## src/rtl/mux16_arb_pkg.sv

```systemverilog
// mux16_arb_pkg: shared constants, state type and one-hot helper for the 16-way arbiter
package mux16_arb_pkg;
  localparam int NREQ = 16;
  localparam int SELW = 4;
  typedef enum logic {IDLE, BUSY} state_t;
  function automatic logic [15:0] onehot16(input logic [3:0] i);
    return 16'(1) << i;
  endfunction
endpackage

```

## src/rtl/rr_pick16.sv

```systemverilog
// rr_pick16: combinational round-robin pick starting just after ptr, ptr itself searched last
module rr_pick16 (
  input  logic [15:0] req,
  input  logic [3:0]  ptr,
  output logic        valid,
  output logic [3:0]  idx
);
  logic [3:0] s, off;
  logic [31:0] dbl;
  logic [15:0] rot;
  assign s = ptr + 4'd1;
  assign dbl = {req, req} >> s;
  assign rot = dbl[15:0];
  assign valid = |req;
  assign idx = s + off;
  // lowest set bit of the rotated vector is the first requester after ptr
  always_comb begin
    off = '0;
    for (int i = 15; i >= 0; i--) if (rot[i]) off = 4'(i);
  end
endmodule

```

## src/rtl/mux16_rr_arbiter.sv

```systemverilog
// mux16_rr_arbiter: round-robin owner of the 16:1 mux select with bounded hold time
module mux16_rr_arbiter
  import mux16_arb_pkg::*;
#(
  parameter int MAX_HOLD = 8
) (
  input  logic             clk,
  input  logic             rst,
  input  logic [NREQ-1:0]  req,
  input  logic             done,
  output logic [NREQ-1:0]  gnt,
  output logic [SELW-1:0]  sel,
  output logic             busy,
  output logic             timeout
);
  localparam int CW = MAX_HOLD > 1 ? $clog2(MAX_HOLD) : 1;
  state_t fsm;
  logic [SELW-1:0] owner, ptr, idx;
  logic [CW-1:0] cnt;
  logic [NREQ-1:0] pick_req;
  logic valid, early, at_max, rel;
  assign early = done | ~req[owner];
  assign at_max = cnt == CW'(MAX_HOLD - 1);
  assign rel = fsm == BUSY && (early || at_max);
  assign pick_req = (fsm == BUSY && early) ? req & ~onehot16(owner) : req;
  rr_pick16 u_pick (
    .req(pick_req),
    .ptr(ptr),
    .valid(valid),
    .idx(idx)
  );
  // grant fsm: re-pick when idle or on release, otherwise extend the hold
  always_ff @(posedge clk)
    if (rst) begin
      fsm <= IDLE;
      owner <= '0;
      ptr <= 4'd15;
      cnt <= '0;
      gnt <= '0;
      sel <= '0;
      busy <= 1'b0;
      timeout <= 1'b0;
    end else begin
      timeout <= rel && !early;
      if (fsm == IDLE || rel) begin
        fsm <= valid ? BUSY : IDLE;
        busy <= valid;
        gnt <= valid ? onehot16(idx) : '0;
        cnt <= '0;
        if (valid) begin
          sel <= idx;
          owner <= idx;
          ptr <= idx;
        end
      end else cnt <= cnt + 1'b1;
    end
endmodule
```

## config.mk

```make
export PLATFORM = ihp-sg13g2
export DESIGN_NAME = mux16_rr_arbiter
export DESIGN_NICKNAME = d
export VERILOG_FILES = /design/src/rtl/mux16_arb_pkg.sv /design/src/rtl/rr_pick16.sv /design/src/rtl/mux16_rr_arbiter.sv
export SDC_FILE = /design/constraint.sdc
export NUM_CORES = 1
export LEC_CHECK = 0
export ABC_AREA = 1
export BUFFER_PORTS_ARGS = -buffer_cell sg13g2_buf_2
export CAP_MARGIN = 5
export CORE_MARGIN = 18
export CORE_UTILIZATION = 55
export DETAILED_ROUTE_END_ITERATION = 16
export GPL_TIMING_DRIVEN = 0
export PLACE_DENSITY = 0.8
export SETUP_SLACK_MARGIN = 0.2
export SLEW_MARGIN = 20
export SYNTH_ARGS = -nofsm -noshare
export SYNTH_HDL_FRONTEND = slang
export SYNTH_SLANG_ARGS = --single-unit
```

## constraint.sdc

```tcl
create_clock -name clk -period 3.76 [get_ports clk]
set_input_delay 0.188 -clock clk [delete_from_list [all_inputs] [get_ports clk]]
set_output_delay 0.188 -clock clk [all_outputs]
set_load 0.03 [all_outputs]
```

## ihp-sg13g2_excerpts/config.mk

```make
# Some lines of ihp-sg13g2/config.mk
# A value set with ?= is a default, which the design's own settings replace.
export DONT_USE_CELLS += \
sg13g2_lgcp_1 \
sg13g2_sighold \
sg13g2_slgcp_1 \
sg13g2_dfrbp_2
export IO_PLACER_V ?= Metal2
export IO_PLACER_H ?= Metal3
export MIN_ROUTING_LAYER    ?= Metal2
export MAX_ROUTING_LAYER    ?= Metal5
```

## ihp-sg13g2_excerpts/tech.lef

```lef
# Some lines of ihp-sg13g2/lef/sg13g2_tech.lef
LAYER Metal2
  TYPE ROUTING ;
  DIRECTION VERTICAL ;
  PITCH 0.48 ;
  WIDTH 0.20 ;
END Metal2
LAYER Metal3
  TYPE ROUTING ;
  DIRECTION HORIZONTAL ;
  PITCH 0.42 ;
  WIDTH 0.20 ;
END Metal3
LAYER Metal4
  TYPE ROUTING ;
  DIRECTION VERTICAL ;
  PITCH 0.48 ;
  WIDTH 0.20 ;
END Metal4
LAYER Metal5
  TYPE ROUTING ;
  DIRECTION HORIZONTAL ;
  PITCH 0.42 ;
  WIDTH 0.20 ;
END Metal5
# Some lines of ihp-sg13g2/lef/sg13g2_stdcell.lef
SITE CoreSite
  CLASS CORE ;
  SIZE 0.48 BY 3.78 ;
END CoreSite
```

## ihp-sg13g2_excerpts/setRC.tcl

```tcl
# Some lines of ihp-sg13g2/setRC.tcl
# Resistance in kohm and capacitance in pF, per um of wire. Final timing uses extracted values instead.
set_layer_rc -layer Metal2 -resistance 2.53519E-03 -capacitance 1.69121E-04
set_layer_rc -layer Metal3 -resistance 1.54329E-03 -capacitance 1.82832E-04
set_layer_rc -layer Metal4 -resistance 6.31424E-04 -capacitance 1.66454E-04
set_layer_rc -layer Metal5 -resistance 6.84051E-04 -capacitance 8.57431E-05
set_wire_rc -signal -resistance 2.07259E-03 -capacitance 1.73072E-04
set_wire_rc -clock -resistance 2.48603E-03 -capacitance 1.44812E-04
```

## ihp-sg13g2_excerpts/cells.lib

```liberty
/* Excerpt of the cell library that the flow read, with its values unchanged. Cells: for some kinds
   of gate, the type with the most total area after synthesis (run 1). Some cells of the worst setup
   path after synthesis (run 1) are included. Some of that path's arcs have their delay table, with
   only the index points near the path's slews and loads. Of an arc's conditions, only those that
   set its delay on the path are kept. The other tables are samples, cut to their first index
   points. Other cells, attributes and tables are omitted. */
/* ihp-sg13g2/lib/sg13g2_stdcell_typ_1p20V_25C.lib */
library (sg13g2_stdcell_typ_1p20V_25C) {
  delay_model : table_lookup;
  capacitive_load_unit (1,pf);
  leakage_power_unit : "1pW";
  time_unit : "1ns";
  voltage_unit : "1V";
  nom_temperature : 25;
  nom_voltage : 1.2;
  operating_conditions (sg13g2_stdcell_typ_1p20V_25C) {
    process : 1;
    temperature : 25;
    voltage : 1.2;
  }
  power_lut_template (POWER_7x7ds1) {
    variable_1 : input_transition_time;
    variable_2 : total_output_net_capacitance;
  }
  lu_table_template (TIMING_DELAY_7x7ds1) {
    variable_1 : input_net_transition;
    variable_2 : total_output_net_capacitance;
  }
  power_lut_template (passive_POWER_7x1ds1) {
    variable_1 : input_transition_time;
  }
  cell (sg13g2_buf_8) {
    area : 23.5872;
    cell_leakage_power : 692.69;
    pin (X) {
      direction : "output";
      function : "A";
      timing () {
        related_pin : "A";
        timing_sense : positive_unate;
        timing_type : combinational;
        cell_fall (TIMING_DELAY_7x7ds1) {
          index_1 ("0.0186, 0.0966, 0.174");
          index_2 ("0.001, 0.1872");
          values ( \
            "0.0630408, 0.128584", \
            "0.100198, 0.166951", \
            "0.124937, 0.193854" \
          );
        }
      }
    }
    pin (A) {
      direction : "input";
      capacitance : 0.00856578;
    }
  }
  cell (sg13g2_dfrbpq_1) {
    area : 48.9888;
    cell_leakage_power : 510.516;
    pin (Q) {
      direction : "output";
      function : "IQ";
      timing () {
        related_pin : "CLK";
        timing_sense : non_unate;
        timing_type : rising_edge;
        cell_rise (TIMING_DELAY_7x7ds1) {
          index_1 ("0.0186, 0.0966");
          index_2 ("0.0234, 0.039, 0.0648");
          values ( \
            "0.221556, 0.264872, 0.336742", \
            "0.259702, 0.303134, 0.374646" \
          );
        }
      }
    }
    pin (CLK) {
      direction : "input";
      capacitance : 0.00276968;
      internal_power () {
        rise_power (passive_POWER_7x1ds1) {
          index_1 ("0.0186, 0.0966, 0.174");
          values ( \
            "0.0110468, 0.0106605, 0.0106869" \
          );
        }
      }
    }
    pin (D) {
      direction : "input";
      capacitance : 0.00141962;
    }
    pin (RESET_B) {
      direction : "input";
      capacitance : 0.00508666;
    }
    ff (IQ,IQN) {
      clear : "RESET_B'";
      clocked_on : "CLK";
      next_state : "D";
    }
  }
  cell (sg13g2_inv_4) {
    area : 10.8864;
    pin (Y) {
      direction : "output";
      function : "!(A)";
      timing () {
        related_pin : "A";
        timing_sense : negative_unate;
        timing_type : combinational;
        cell_fall (TIMING_DELAY_7x7ds1) {
          index_1 ("0.0186, 0.0966, 0.174, 0.3294, 0.6408");
          index_2 ("0.001, 0.0936");
          values ( \
            "0.0162646, 0.0721143", \
            "0.0319803, 0.117677", \
            "0.0399339, 0.151627", \
            "0.0498548, 0.202455", \
            "0.0632911, 0.277363" \
          );
        }
      }
    }
    pin (A) {
      direction : "input";
      capacitance : 0.0112211;
    }
  }
  cell (sg13g2_nand2_2) {
    area : 10.8864;
    pin (Y) {
      direction : "output";
      function : "!(A*B)";
      timing () {
        related_pin : "A";
        timing_sense : negative_unate;
        timing_type : combinational;
        cell_fall (TIMING_DELAY_7x7ds1) {
          index_1 ("0.0186, 0.0966");
          index_2 ("0.001, 0.0468");
          values ( \
            "0.027759, 0.128487", \
            "0.0486642, 0.169885" \
          );
        }
      }
    }
    pin (A) {
      direction : "input";
      capacitance : 0.00559162;
    }
    pin (B) {
      direction : "input";
      capacitance : 0.00571313;
    }
  }
  cell (sg13g2_nand3_1) {
    area : 9.072;
    cell_leakage_power : 87.1848;
    pin (Y) {
      direction : "output";
      function : "!(A*B*C)";
      internal_power () {
        related_pin : "C";
        rise_power (POWER_7x7ds1) {
          index_1 ("0.0186, 0.0966");
          index_2 ("0.001, 0.0234");
          values ( \
            "0.00232837, 0.00234017", \
            "0.00211818, 0.00223454" \
          );
        }
      }
    }
    pin (A) {
      direction : "input";
      capacitance : 0.00287977;
    }
    pin (B) {
      direction : "input";
      capacitance : 0.00300949;
    }
    pin (C) {
      direction : "input";
      capacitance : 0.00297917;
    }
  }
  cell (sg13g2_nor2_2) {
    area : 10.8864;
    pin (Y) {
      direction : "output";
      function : "!(A+B)";
      timing () {
        related_pin : "A";
        timing_sense : negative_unate;
        timing_type : combinational;
        cell_rise (TIMING_DELAY_7x7ds1) {
          index_1 ("0.0186, 0.0966, 0.174");
          index_2 ("0.001, 0.0234, 0.039");
          values ( \
            "0.0393946, 0.106203, 0.15156", \
            "0.0627281, 0.136898, 0.183051", \
            "0.0745904, 0.16073, 0.209575" \
          );
        }
      }
    }
    pin (A) {
      direction : "input";
      capacitance : 0.00580332;
    }
    pin (B) {
      direction : "input";
      capacitance : 0.00560432;
    }
  }
  cell (sg13g2_nor3_1) {
    area : 9.072;
    cell_leakage_power : 95.0841;
    pin (Y) {
      direction : "output";
      function : "!(A+B+C)";
    }
    pin (A) {
      direction : "input";
      capacitance : 0.00301098;
    }
    pin (B) {
      direction : "input";
      capacitance : 0.00302226;
    }
    pin (C) {
      direction : "input";
      capacitance : 0.00289876;
    }
  }
  cell (sg13g2_o21ai_1) {
    area : 9.072;
    cell_leakage_power : 126.64;
    pin (Y) {
      direction : "output";
      function : "!((A1+A2)*B1)";
    }
    pin (A1) {
      direction : "input";
      capacitance : 0.00337155;
    }
    pin (A2) {
      direction : "input";
      capacitance : 0.0033406;
    }
    pin (B1) {
      direction : "input";
      capacitance : 0.00320963;
    }
  }
  cell (sg13g2_xor2_1) {
    area : 14.5152;
    pin (X) {
      direction : "output";
      function : "(A^B)";
      timing () {
        related_pin : "B";
        timing_sense : positive_unate;
        timing_type : combinational;
        when : "!A";
        cell_rise (TIMING_DELAY_7x7ds1) {
          index_1 ("0.0186, 0.0966, 0.174");
          index_2 ("0.001, 0.0234, 0.039");
          values ( \
            "0.0748588, 0.203347, 0.292217", \
            "0.106176, 0.236836, 0.326459", \
            "0.127468, 0.258204, 0.347816" \
          );
        }
      }
    }
    pin (A) {
      direction : "input";
      capacitance : 0.00574527;
    }
    pin (B) {
      direction : "input";
      capacitance : 0.00513561;
    }
  }
}
```

# After elaboration in Yosys (flattened, before gate mapping)
# Cells that the tools add are included.
totals:
  register_bits: 30
  inputBits: 19
  output_inout_bits: 22
classes:
  addsub: 3
  magnitude_cmp: 1
  eq_ne: 1
  shifts: 3
  n_mux: 21
  bitwise: 5
  reduce_logical: 9
op_table:
  columns: ["cell", "count"]
  rows:
  - ["$mux W4", 16]
  - ["$mux W16", 2]
  - ["$shl A1 B4 Y16 const A", 2]
  - ["$shr A32 B4 Y16", 1]
  - ["$and A16 B16 Y16", 1]
  - ["$not A16 Y16", 1]
  - ["$reduce_or A16 Y1", 1]
  - ["$lt A4 B5 Y1 const B", 1]
  - ["$add A4 B1 Y4 const B", 1]
  - ["$add A4 B4 Y4", 1]
  - ["$bmux W1 S4", 1]
  - ["$add A3 B1 Y3 const B", 1]
  - ["$eq A3 B3 Y1 const B", 1]
  - ["$logic_and A1 B1 Y1", 3]
  - ["$logic_or A1 B1 Y1", 2]
  - ["$mux W1", 2]
  - ["$not A1 Y1", 2]
  - ["$reduce_and A2 Y1", 1]
  - ["$reduce_or A2 Y1", 1]
  - ["$logic_not A1 Y1", 1]
  - ["$or A1 B1 Y1", 1]

# Longest topological paths before layout
# Gate-level depths: netlist (run 1).
logic_depth:
  depth_word: 26
  ltp_mapped: 43
  ltp_nobuf: 41

# Modules after synthesis
# Synthesis (run 1) repeated with hierarchy kept, for this count alone.
hier_totals:
  hier_cells: 473
  hier_area_um2: 5236.3
modules_own_cells:
  columns: ["mod", "n_inst", "cells_per_inst", "area_per_inst_um2", "seq_area_each_um2"]
  rows:
  - ["mux16_rr_arbiter", 1, 229, 3151.6, 1420.7]
  - ["rr_pick16", 1, 244, 2084.7, 0.0]

# Least setup slack after synthesis (run 1)
# Ideal clock, no wire load.
synth_timing:
  path_kind: "flip-flop to flip-flop"
  from: "register owner[0]"
  to: "register gnt[4]"
  setup_ps: 129
  t_arrival_ps: 2632
  t_required_ps: 3631
  setup_slack_ps: 999
  stages_incl_launch_ff: 41
  path_buffers: 3
  synth_period_minus_slack_ps: 2761
  path_cell_list: "dfrbpq_1 buf_16 inv_4 nor2_2 nand2_2 nand2_2 nor2b_1 nand2_1 nand2_1 nand2_2 nand3_1 buf_8 buf_16 nand3_1 nand3_1 nand3_1 nand3_1 nand2_1 [5 not listed] nand2_1 nand2_1 nand2_1 nand2_1 nand2_1 nand2_2 nand2_2 nand2_2 nand2_2 nand2_2 nand2_2 nand4_1 nand2_2 xor2_1 inv_4 nor2_2 nand2_1 o21ai_1"
synth_via:
  elab_chain_cells: 26
  elab_cells_between_ends: 33
synth_lines:
  columns: ["element", "line", "source"]
  rows:
  - ["start: declaration", "mux16_rr_arbiter.sv:18", "logic [SELW-1:0] owner, ptr, idx;"]
  - ["start signal: assignment", "mux16_rr_arbiter.sv:52", "owner <= idx;"]
  - ["$bmux W1 S4", "mux16_rr_arbiter.sv:22", "assign early = done | ~req[owner];"]
  - ["$mux W1 (not written as such)", "mux16_rr_arbiter.sv:22", null]
  - ["$not A1 Y1", "mux16_rr_arbiter.sv:22", null]
  - ["$or A1 B1 Y1", "mux16_rr_arbiter.sv:22", null]
  - ["$logic_and A1 B1 Y1", "mux16_rr_arbiter.sv:25", "assign pick_req = (fsm == BUSY && early) ? req & ~onehot16(owner) : req;"]
  - ["$mux W16", "mux16_rr_arbiter.sv:25", null]
  - ["$shr A32 B4 Y16", "rr_pick16.sv:12", "assign dbl = {req, req} >> s;"]
  - ["$mux W4 (16 in series)", "rr_pick16.sv:19", "for (int i = 15; i >= 0; i--) if (rot[i]) off = 4'(i);"]
  - ["$add A4 B4 Y4", "rr_pick16.sv:15", "assign idx = s + off;"]
  - ["$shl A1 B4 Y16", "mux16_arb_pkg.sv:7", "return 16'(1) << i;"]
  - ["$mux W16", "mux16_rr_arbiter.sv:48", "gnt <= valid ? onehot16(idx) : '0;"]
  - ["end signal: assignment", "mux16_rr_arbiter.sv:48", null]
  - ["end: declaration", "mux16_rr_arbiter.sv:11", "output logic [NREQ-1:0] gnt,"]
# Several ways; a longest one is shown, not always the timed one. The select of a mux whose other input is x is not followed.
# A chain may end at the register's enable or synchronous reset.

# Worst setup path after layout (run 1)
layout_timing:
  from: "register owner[1]"
  to: "register gnt[11]"
# Same word-level chain as after synthesis.

# Cells and area after synthesis (run 1), for the excerpt's cell types
synth_cell_usage:
  columns: ["lib_cell", "count", "area_um2"]
  rows:
  - ["dfrbpq_1", 29, 1420.7]
  - ["nand3_1", 135, 1224.7]
  - ["nand2_2", 27, 293.9]
  - ["buf_8", 8, 188.7]
  - ["nor3_1", 18, 163.3]
  - ["o21ai_1", 18, 163.3]
  - ["nor2_2", 7, 76.2]
  - ["inv_4", 3, 32.7]
  - ["xor2_1", 2, 29.0]
  - ["types not in the excerpt (18)", 212, 1785.1]
  - ["all cells", 459, 5377.6]

# Worst setup path after synthesis (run 1), arc by arc
# Ideal clock, no wire load.
synth_launch:
  path_kind: "flip-flop to flip-flop"
  launch_clk_at_ns: 0.0000
synth_path_arcs:
  columns: ["lib_cell", "pins", "edges", "input_transition_ns", "output_load_pF", "arc_delay_ns"]
  rows:
  - ["dfrbpq_1", "CLK to Q", "rise to rise", 0.0000, 0.0473, 0.2790]
  - ["buf_16", "A to X", "rise to rise", 0.1990, 0.0407, 0.1320]
  - ["inv_4", "A to Y", "rise to fall", 0.0325, 0.0138, 0.0275]
  - ["nor2_2", "B to Y", "fall to rise", 0.0192, 0.0147, 0.0730]
  - ["nand2_2", "A to Y", "rise to fall", 0.0782, 0.0055, 0.0552]
  - ["nand2_2", "A to Y", "fall to rise", 0.0399, 0.0030, 0.0287]
  - ["nor2b_1", "A to Y", "rise to fall", 0.0301, 0.0028, 0.0296]
  - ["nand2_1", "A to Y", "fall to rise", 0.0236, 0.0029, 0.0297]
  - ["nand2_1", "A to Y", "rise to fall", 0.0317, 0.0055, 0.0535]
  - ["nand2_2", "A to Y", "fall to rise", 0.0456, 0.0029, 0.0300]
  - ["nand3_1", "A to Y", "rise to fall", 0.0313, 0.0084, 0.0939]
  - ["buf_8", "A to X", "fall to fall", 0.0943, 0.0367, 0.1119]
  - ["[17 not listed]", null, null, null, null, null]
  - ["nand2_2", "A to Y", "fall to rise", 0.0336, 0.0057, 0.0313]
  - ["nand2_2", "A to Y", "rise to fall", 0.0346, 0.0055, 0.0424]
  - ["nand2_2", "A to Y", "fall to rise", 0.0403, 0.0057, 0.0331]
  - ["nand2_2", "A to Y", "rise to fall", 0.0346, 0.0055, 0.0424]
  - ["nand2_2", "A to Y", "fall to rise", 0.0403, 0.0088, 0.0380]
  - ["nand4_1", "A to Y", "rise to fall", 0.0402, 0.0084, 0.1239]
  - ["nand2_2", "A to Y", "fall to rise", 0.1361, 0.0081, 0.0596]
  - ["xor2_1", "B to X", "rise to rise", 0.0481, 0.0264, 0.2330]
  - ["inv_4", "A to Y", "rise to fall", 0.2444, 0.0230, 0.0754]
  - ["nor2_2", "A to Y", "fall to rise", 0.0571, 0.0060, 0.0667]
  - ["nand2_1", "A to Y", "rise to fall", 0.0591, 0.0031, 0.0518]
  - ["o21ai_1", "B1 to Y", "fall to rise", 0.0388, 0.0014, 0.0339]
synth_path_end:
  t_arrival_ns: 2.6322
  t_required_ns: 3.6312
  setup_slack_ns: 0.9990

==> qor.yml, run 1 <==
die:
  start_util_pct: 57.8
  chipHeight_um: 135
  core_sq_um: 9300
  die_x_um: 135
  rows: 25
  taps: 0
  io_pins: 41
  dieArea_sq_um: 18200
grt:
  grt_start_max_net_pins: 9
  antenna_found_initial: 0
  grt_pass1_wl_um: 19100
  gr-total-overflow: 0
  first_global_vias: 3336
  grt_usage_pct: 9.02
synth:
  synth_comb_area_leader: "simple AND/OR/NAND/NOR gates"
  ys_types: 27
  syn_avg_cell_area_sq_um: 11.7
  seq_area_frac_synth_pct: 26.4
  yosys.area_share.simple_pct: 52.2
  syn-cell-area_sq_um: 5380
  ys_ff_latch: 29
  synth-compound-area-share_pct: 7.59
  synth_mux_area_share_pct: 0
  synth_xor_area_share_pct: 1.62
  postSynthCellCount: 459
  yosysWarningCount: 1
route:
  wl_per_cell_um: 20.2
  drtPass1Iterations: 4
  drt_iter0_markers: 353
  wirelength_um: 11500
  viasPerCell: 5.92
  drc_errors: 0
  vias: 3380
  antenna_left: 0
worst_setup_path:
  critPathLaunchType: "register"
  cp-end-kind: "register"
  reg2reg_to: "gnt[11]"
  r2r_start: "owner[1]"
  crit_buf_inv: 5
  path_max_fanout: 8
  critical_path_required_ns: 3.86
  critical_path_class: "reg2reg"
  crit_family: "simple AND/OR/NAND/NOR gates"
  reg2reg_depth: 41
  cp_slowest_cell: "dfrbpq_2"
  critical_path.most_common_cell: "nand2_2"
  rrSetupSlack_ns: 0.55
  max_stage_delay_ns: 0.21
  critPathArrivalTime_ns: 3.31
min_path:
  worstHoldStart: "rst"
  hp-class: "in2reg"
  holdPathEnd: "timeout"
  hold_depth: 4
clock_network:
  clk_pin_slew_ns: 0.04
  cts_tree: "done"
  clk_path_buf_depth: 2
  clock_latency_ns: 0.21
  clock_sinks: 29
  cts.htree.levels: 3
  root_buffer: "buf_4"
  numCtsBuffers: 9
job:
  drv_cap: 0
place:
  finalWeightedCongestion: 0.488
  post-dp-hpwl_um: 9750
  io_buffers: 40
finish:
  drive_gt1_share_pct: 20.8
  synthToLayoutAreaGrowth_pct: 18.5
  final_nets: 589
  n_antenna_cell: 0
timing:
  post-route-period-util_pct: 85.2
  worst_slew_margin_rel_pct: 89.4
  fmax_mhz: 312
  period_needed_ns: 3.21
  finalSetupViolations: 0
  worst_pin_slew_ns: 0.266
  finalClockSkew_ns: 0.00374
  drv_fanout: 0
  setup_tns_ns: 0
  rsz0062_at_grt: "no"
  finalHoldViolations: 0
  drv_slew: 0
status:
  status: "completed"
-- final cells by class --
cell class / count / area, sq um
clock inverters: 3 / 16.3
tie cells: 29 / 210
inverters: 33 / 207
clock buffers: 9 / 131
multi-input cells: 373 / 3310
repair buffers: 72 / 628
fillers: 506 / 2930
plain buffers: 23 / 441
flip-flops and latches: 29 / 1420
-- sequential cells by signal, indices dropped and copies added (netlist names) --
register	cells
timeout	1
gnt	16
busy	1
ptr	4
cnt	3
owner	4
-- synthesized netlist by cell type --
| master | number | area share (%) |
|---|---|---|
| a21o_1 | 1 | 0.24 |
| a21oi_1 | 16 | 2.7 |
| a22oi_1 | 8 | 1.6 |
| and2_1 | 5 | 0.84 |
| buf_1 | 5 | 0.67 |
| buf_16 | 3 | 2.5 |
| buf_2 | 4 | 0.67 |
| buf_4 | 3 | 0.81 |
| buf_8 | 8 | 3.5 |
| dfrbpq_1 | 29 | 26 |
| inv_1 | 24 | 2.4 |
| inv_2 | 6 | 0.81 |
| inv_4 | 3 | 0.61 |
| nand2_1 | 97 | 13 |
| nand2_2 | 27 | 5.5 |
| nand2b_1 | 6 | 1.0 |
| nand3_1 | 135 | 23 |
| nand4_1 | 4 | 0.81 |
| nor2_1 | 16 | 2.2 |
| nor2_2 | 7 | 1.4 |
| nor2b_1 | 8 | 1.3 |
| nor2b_2 | 1 | 0.24 |
| nor3_1 | 18 | 3.0 |
| o21ai_1 | 18 | 3.0 |
| tiehi | 1 | 0.13 |
| xnor2_1 | 4 | 1.1 |
| xor2_1 | 2 | 0.54 |
-- cells by family (layout without fill, tap and decap cells) --
logic type	count (synthesis)	count (layout)
compound gates	43	43
xor+xnor	6	6
buf+inv	56	140
flops	29	29
other cells	1	29
simple gates	324	324
-- placed cells by master, fill, tap and decap left out, drive strengths merged, types with 9 or more instances in the layout --
cell	n
a21oi	16
buf	104
dfrbpq	29
inv	36
nand2	124
nand3	135
nor2	23
nor2b	9
nor3	18
o21ai	18
tiehi	29
-- worst max path at each step --
stage / startpoint / end / slack [ns] / cells after the start
after floorplan: owner[0] / gnt[4] / 1.0 / 40
after global placement: owner[0] / gnt[6] / 0.70 / 38
after detailed placement: owner[1] / gnt[15] / 0.26 / 41
after CTS: owner[1] / gnt[15] / 0.24 / 41
after global routing: owner[1] / gnt[0] / 0.21 / 40
final: owner[1] / gnt[11] / 0.55 / 41
-- layer usage --
layer,up-vias,part of all wire (%),global-route usage (%),routed length [um]
Metal1,1768,-,-,-
Metal2,1461,50,22.8,5730
Metal3,149,43,13.9,4990
Metal4,2,6.8,0.547,787
Metal5,-,0.11,0,13
-- tightest hold or removal path: stages --
cell and delay, ns:
buf_2 0.06, inv_1 0.05, nand2_1 0.06, nor2_1 0.04
-- timing repair --
item	in CTS	in global routing
setup buffers	0	8
gates resized for setup	0	9
hold buffers	0	0
setup endpoints to repair	0	20
-- stage by stage --
stage	utilization [%]	cells	area (sq um)	worst slack [ns]	hold slack, ns
5_1_grt	68.5	571	6370	0.214	0.212
4_1_cts	67.4	563	6270	0.238	0.198
3_5_place_dp	65.8	551	6120	0.264	0.264
3_3_place_gp	63.9	527	5940	0.703	0.261
2_1_floorplan	-	487	5580	0.999	0.246
6_report	68.5	571	6370	0.555	0.207
Power of run 1 is not shown: default switching activity piles up to over one toggle a cycle in this logic, so the estimate is an artifact.
==> run 2: changes to the inputs <==
--- a/config.mk
+++ b/config.mk
@@ -10,6 +10,7 @@
 export CAP_MARGIN = 5
 export CORE_MARGIN = 18
 export CORE_UTILIZATION = 55
+export CTS_BUF_LIST = sg13g2_buf_8 sg13g2_buf_16
 export DETAILED_ROUTE_END_ITERATION = 16
 export GPL_TIMING_DRIVEN = 0
 export PLACE_DENSITY = 0.8
==> run 2 against run 1 <==
  * Flip-flop and latch count is the same
  * Utilization rose by 0.94 points
  * Wire length grew 0.82%
==> qor.yml, run 2 (synthesized netlist as in run 1, its figures left out) <==
die:
  core_sq_um: 9300
  taps: 0
  io_pins: 41
  chipHeight_um: 135
  start_util_pct: 57.8
  dieArea_sq_um: 18200
  die_x_um: 135
  rows: 25
finish:
  top_regs: "gnt x16, owner x4, ptr x4"
  synthToLayoutAreaGrowth_pct: 20.1
  n_antenna_cell: 0
  layout_common_cells: "135 x nand3_1, 97 x nand2_1, 45 x buf_2, 33 x buf_1, 29 x tiehi"
  top_register: "gnt"
  final_nets: 589
  drive_gt1_share_pct: 21.0
  largest_reg_flops: 16
  final_common_cell: "nand3_1"
route:
  antenna_left: 0
  wirelength_um: 11600
  viasPerCell: 5.92
  drtPass1Iterations: 4
  metal4_length_um: 722
  drt_iter0_markers: 309
  wl_per_cell_um: 20.3
  vias: 3383
  wl_metal2_um: 5860
  drc_errors: 0
  metal3_length_um: 5020
clock_network:
  cts.htree.levels: 3
  numCtsBuffers: 9
  clk_pin_slew_ns: 0.03
  root_buffer: "buf_8"
  clk_path_buf_depth: 2
  hold_buffers: 0
  clock_latency_ns: 0.16
  clock_sinks: 29
  cts_tree: "done"
worst_setup_path:
  cp-end-kind: "register"
  crit_family: "simple AND/OR/NAND/NOR gates"
  critical_path_required_ns: 3.81
  critical_path_class: "reg2reg"
  critical_path.most_common_cell: "nand2_2"
  critPathLaunchType: "register"
  max_stage_delay_ns: 0.20
  critPathArrivalTime_ns: 3.29
  crit_buf_inv: 6
  cp_slowest_cell: "dfrbpq_2"
  path_max_fanout: 8
min_path:
  hp-class: "in2reg"
timing:
  finalSetupViolations: 0
  post-route-period-util_pct: 86.2
  setup_tns_ns: 0
  worst_pin_slew_ns: 0.267
  rsz0062_at_grt: "no"
  period_needed_ns: 3.24
  fmax_mhz: 309
  drv_slew: 0
  worst_slew_margin_rel_pct: 89.4
  finalHoldViolations: 0
  drv_fanout: 0
  finalClockSkew_ns: 0.00323
grt:
  grt_usage_pct: 9.03
  use_metal4_pct: 0.547
  grt_start_max_net_pins: 9
  use_metal2_pct: 23.0
  busiest_layer: "Metal2"
  first_global_vias: 3333
  globalRoutemetal3Util_pct: 13.8
  antenna_found_initial: 0
  grt_pass1_wl_um: 19100
  gr-total-overflow: 0
place:
  post-dp-hpwl_um: 9750
  io_buffers: 40
  finalWeightedCongestion: 0.488
job:
  drv_cap: 0
status:
  status: "completed"
-- run 2: cell types whose count changed in the layout (fill, tap and decap cells not counted) --
cell / delta
buf_4: -9
buf_8: +9
nand2b_1: -1
nand2b_2: +1
-- run 2: through the flow --
stage / std cells / area, sq um / hold WS (ns) / util, % / worst slack [ns]
after floorplan: 487 / 5580 / 0.246 / - / 0.999
after global placement: 527 / 5940 / 0.261 / 63.9 / 0.703
after detailed placement: 551 / 6120 / 0.264 / 65.8 / 0.264
after CTS: 563 / 6350 / 0.254 / 68.3 / 0.247
after global routing: 571 / 6460 / 0.277 / 69.4 / 0.216
final: 571 / 6460 / 0.258 / 69.4 / 0.521
-- run 2: layout make-up --
| class | count | area, sq um |
|---|---|---|
| fillers | 493 | 2840 |
| repair buffers | 72 | 628 |
| flip-flops and latches | 29 | 1420 |
| clock buffers | 9 | 212 |
| multi-input cells | 373 | 3320 |
| tie cells | 29 | 210 |
| clock inverters | 3 | 16.3 |
| plain buffers | 23 | 441 |
| inverters | 33 | 207 |
-- run 2: tightest hold or removal path: stages --
cell and delay [ns]:
buf_2 0.06, inv_1 0.05, nand2_1 0.06, nor2_1 0.04
-- run 2: path summary, 6_finish.rpt --
kind                            cells past startpoint  slack (ns)  endpoint     start
worst min register to register                      1        0.27    cnt[0]    cnt[0]
worst min-delay path                                4        0.26   timeout       rst
worst max register to register                     41        0.52   gnt[11]  owner[1]
worst max-delay path                               41        0.52   gnt[11]  owner[1]
-- run 2: what timing repair did --
item / 4_1_cts / 5_1_grt
setup endpoints to repair: 0 / 20
setup buffers: 0 / 8
resized for setup: 0 / 10
-- run 2: layer usage --
layer,up-vias,share of wire (%)
Metal5,-,0.11
Metal4,2,6.2
Metal3,149,43
Metal2,1464,50
Metal1,1768,-
Power of run 2 is left out for the same reason.
==> run 3: changes to the inputs <==
==> constraint.sdc (replaced) <==
create_clock -name clk -period 3.76 [get_ports clk]
set_input_delay 0.752 -clock clk [delete_from_list [all_inputs] [get_ports clk]]
set_output_delay 0.752 -clock clk [all_outputs]
set_load 0.03 [all_outputs]
==> run 3 against run 2 <==
  * Utilization grew 3.5 points
  * Hold slack gained 0.0098 ns
  * Critical path type is now in2reg
  * Maximum frequency decreased by 5.0%
  * Critical path depth shrank 3
  * Via count grew 3.0%
  * Global-route usage barely moved
  * Setup slack lost 0.17 ns
  * Cell count increased by 2.6%
  * Sequential share of layout area shrank 1.1 points
  * First-iteration DRC count shrank 7.1%
  * Clock skew decreased by 0.00093 ns
==> qor.yml, run 3 (synthesized netlist as in run 1, its figures left out) <==
status:
  status: "completed"
finish:
  synthToLayoutAreaGrowth_pct: 26.1
  top_register: "gnt"
  final_nets: 604
  top_regs: "gnt x16, owner x4, ptr x4"
  n_antenna_cell: 0
  largest_reg_flops: 16
  layout_common_cells: "135 x nand3_1, 76 x nand2_1, 48 x nand2_2, 47 x buf_1, 41 x buf_2"
  final_common_cell: "nand3_1"
  drive_gt1_share_pct: 25.9
timing:
  fmax_mhz: 293
  worst_pin_slew_ns: 0.267
  worst_slew_margin_rel_pct: 89.3
  setup_tns_ns: 0
  post-route-period-util_pct: 90.7
  drv_fanout: 0
  finalHoldViolations: 0
  finalSetupViolations: 0
  period_needed_ns: 3.41
  rsz0062_at_grt: "no"
  finalClockSkew_ns: 0.00230
  drv_slew: 0
job:
  drv_cap: 0
grt:
  grt_start_max_net_pins: 9
  first_global_vias: 3344
  gr-total-overflow: 0
  use_metal4_pct: 0.547
  globalRoutemetal3Util_pct: 13.8
  busiest_layer: "Metal2"
  use_metal2_pct: 23.0
  grt_usage_pct: 9.05
  antenna_found_initial: 0
  grt_pass1_wl_um: 19200
route:
  metal3_length_um: 5180
  drc_errors: 0
  metal4_length_um: 754
  viasPerCell: 5.95
  antenna_left: 0
  wirelength_um: 12200
  wl_per_cell_um: 20.8
  vias: 3485
  drt_iter0_markers: 287
  drtPass1Iterations: 5
  wl_metal2_um: 6240
clock_network:
  clk_path_buf_depth: 2
  cts_tree: "done"
  clock_sinks: 29
  clock_latency_ns: 0.16
  root_buffer: "buf_8"
  numCtsBuffers: 9
  clk_pin_slew_ns: 0.02
  cts.htree.levels: 3
  hold_buffers: 0
die:
  io_pins: 41
  core_sq_um: 9300
  taps: 0
  chipHeight_um: 135
  rows: 25
  start_util_pct: 57.8
  dieArea_sq_um: 18200
  die_x_um: 135
worst_setup_path:
  critPathLaunchType: "input port"
  cp-end-kind: "register"
  critical_path_required_ns: 3.81
  path_max_fanout: 8
  crit_buf_inv: 4
  critical_path.most_common_cell: "nand2_2"
  r2r_start: "owner[1]"
  critPathArrivalTime_ns: 3.46
  reg2reg_to: "gnt[9]"
  cp_slowest_cell: "nand2b_2"
  reg2reg_depth: 41
  crit_family: "simple AND/OR/NAND/NOR gates"
  critical_path_class: "in2reg"
  max_stage_delay_ns: 0.18
  rrSetupSlack_ns: 0.46
place:
  post-dp-hpwl_um: 9750
  io_buffers: 40
  finalWeightedCongestion: 0.488
min_path:
  holdPathEnd: "cnt[0]"
  hold_depth: 1
  worstHoldStart: "cnt[0]"
  hp-class: "reg2reg"
==> run 3: changes by cell type in the layout (fill, tap and decap cells not counted), sizes merged <==
cell	delta
buf	+15
==> run 3: worst max-delay path by stage <==
stage	endpoint	startpoint	cells after the start
floorplan	gnt[4]	req[15]	29
global placement	gnt[6]	req[15]	30
detailed placement	gnt[15]	req[15]	34
CTS	gnt[9]	req[15]	37
global route	gnt[9]	req[2]	38
finish	gnt[9]	req[2]	38
==> run 3: metal layers <==
layer	up-vias	part of all wire, %
Metal3	150	42
Metal1	1800	-
Metal4	4	6.2
Metal2	1531	51
Metal5	-	0.30
==> run 3: metrics by stage <==
step / setup WS, ns / hold WS (ns) / instances / utilization (%) / cell area (sq um)
6_report: 0.349 / 0.268 / 586 / 73.0 / 6780
5_1_grt: 0.123 / 0.283 / 586 / 73.0 / 6780
3_5_place_dp: 0.0199 / 0.264 / 551 / 65.8 / 6120
2_1_floorplan: 0.701 / 0.246 / 487 / - / 5580
3_3_place_gp: 0.251 / 0.261 / 527 / 63.9 / 5940
4_1_cts: 0.219 / 0.272 / 564 / 68.5 / 6370
==> run 3: layout make-up <==
cell class                      instances  area (sq um)
Tie cell                               29           210
Buffer                                 23           441
Multi-Input combinational cell        373          3440
Inverter                               33           207
Clock inverter                          3          16.3
Timing Repair Buffer                   87           833
Fill cell                             474          2510
Clock buffer                            9           212
Sequential cell                        29          1420
==> run 3: repair_timing <==
item | 4_1_cts | 5_1_grt
endpoints found under the setup margin | 6 | 20
setup buffers | 1 | 22
gates resized for setup | 1 | 49
pin swaps | 1 | 42
Power of run 3 is left out for the same reason.
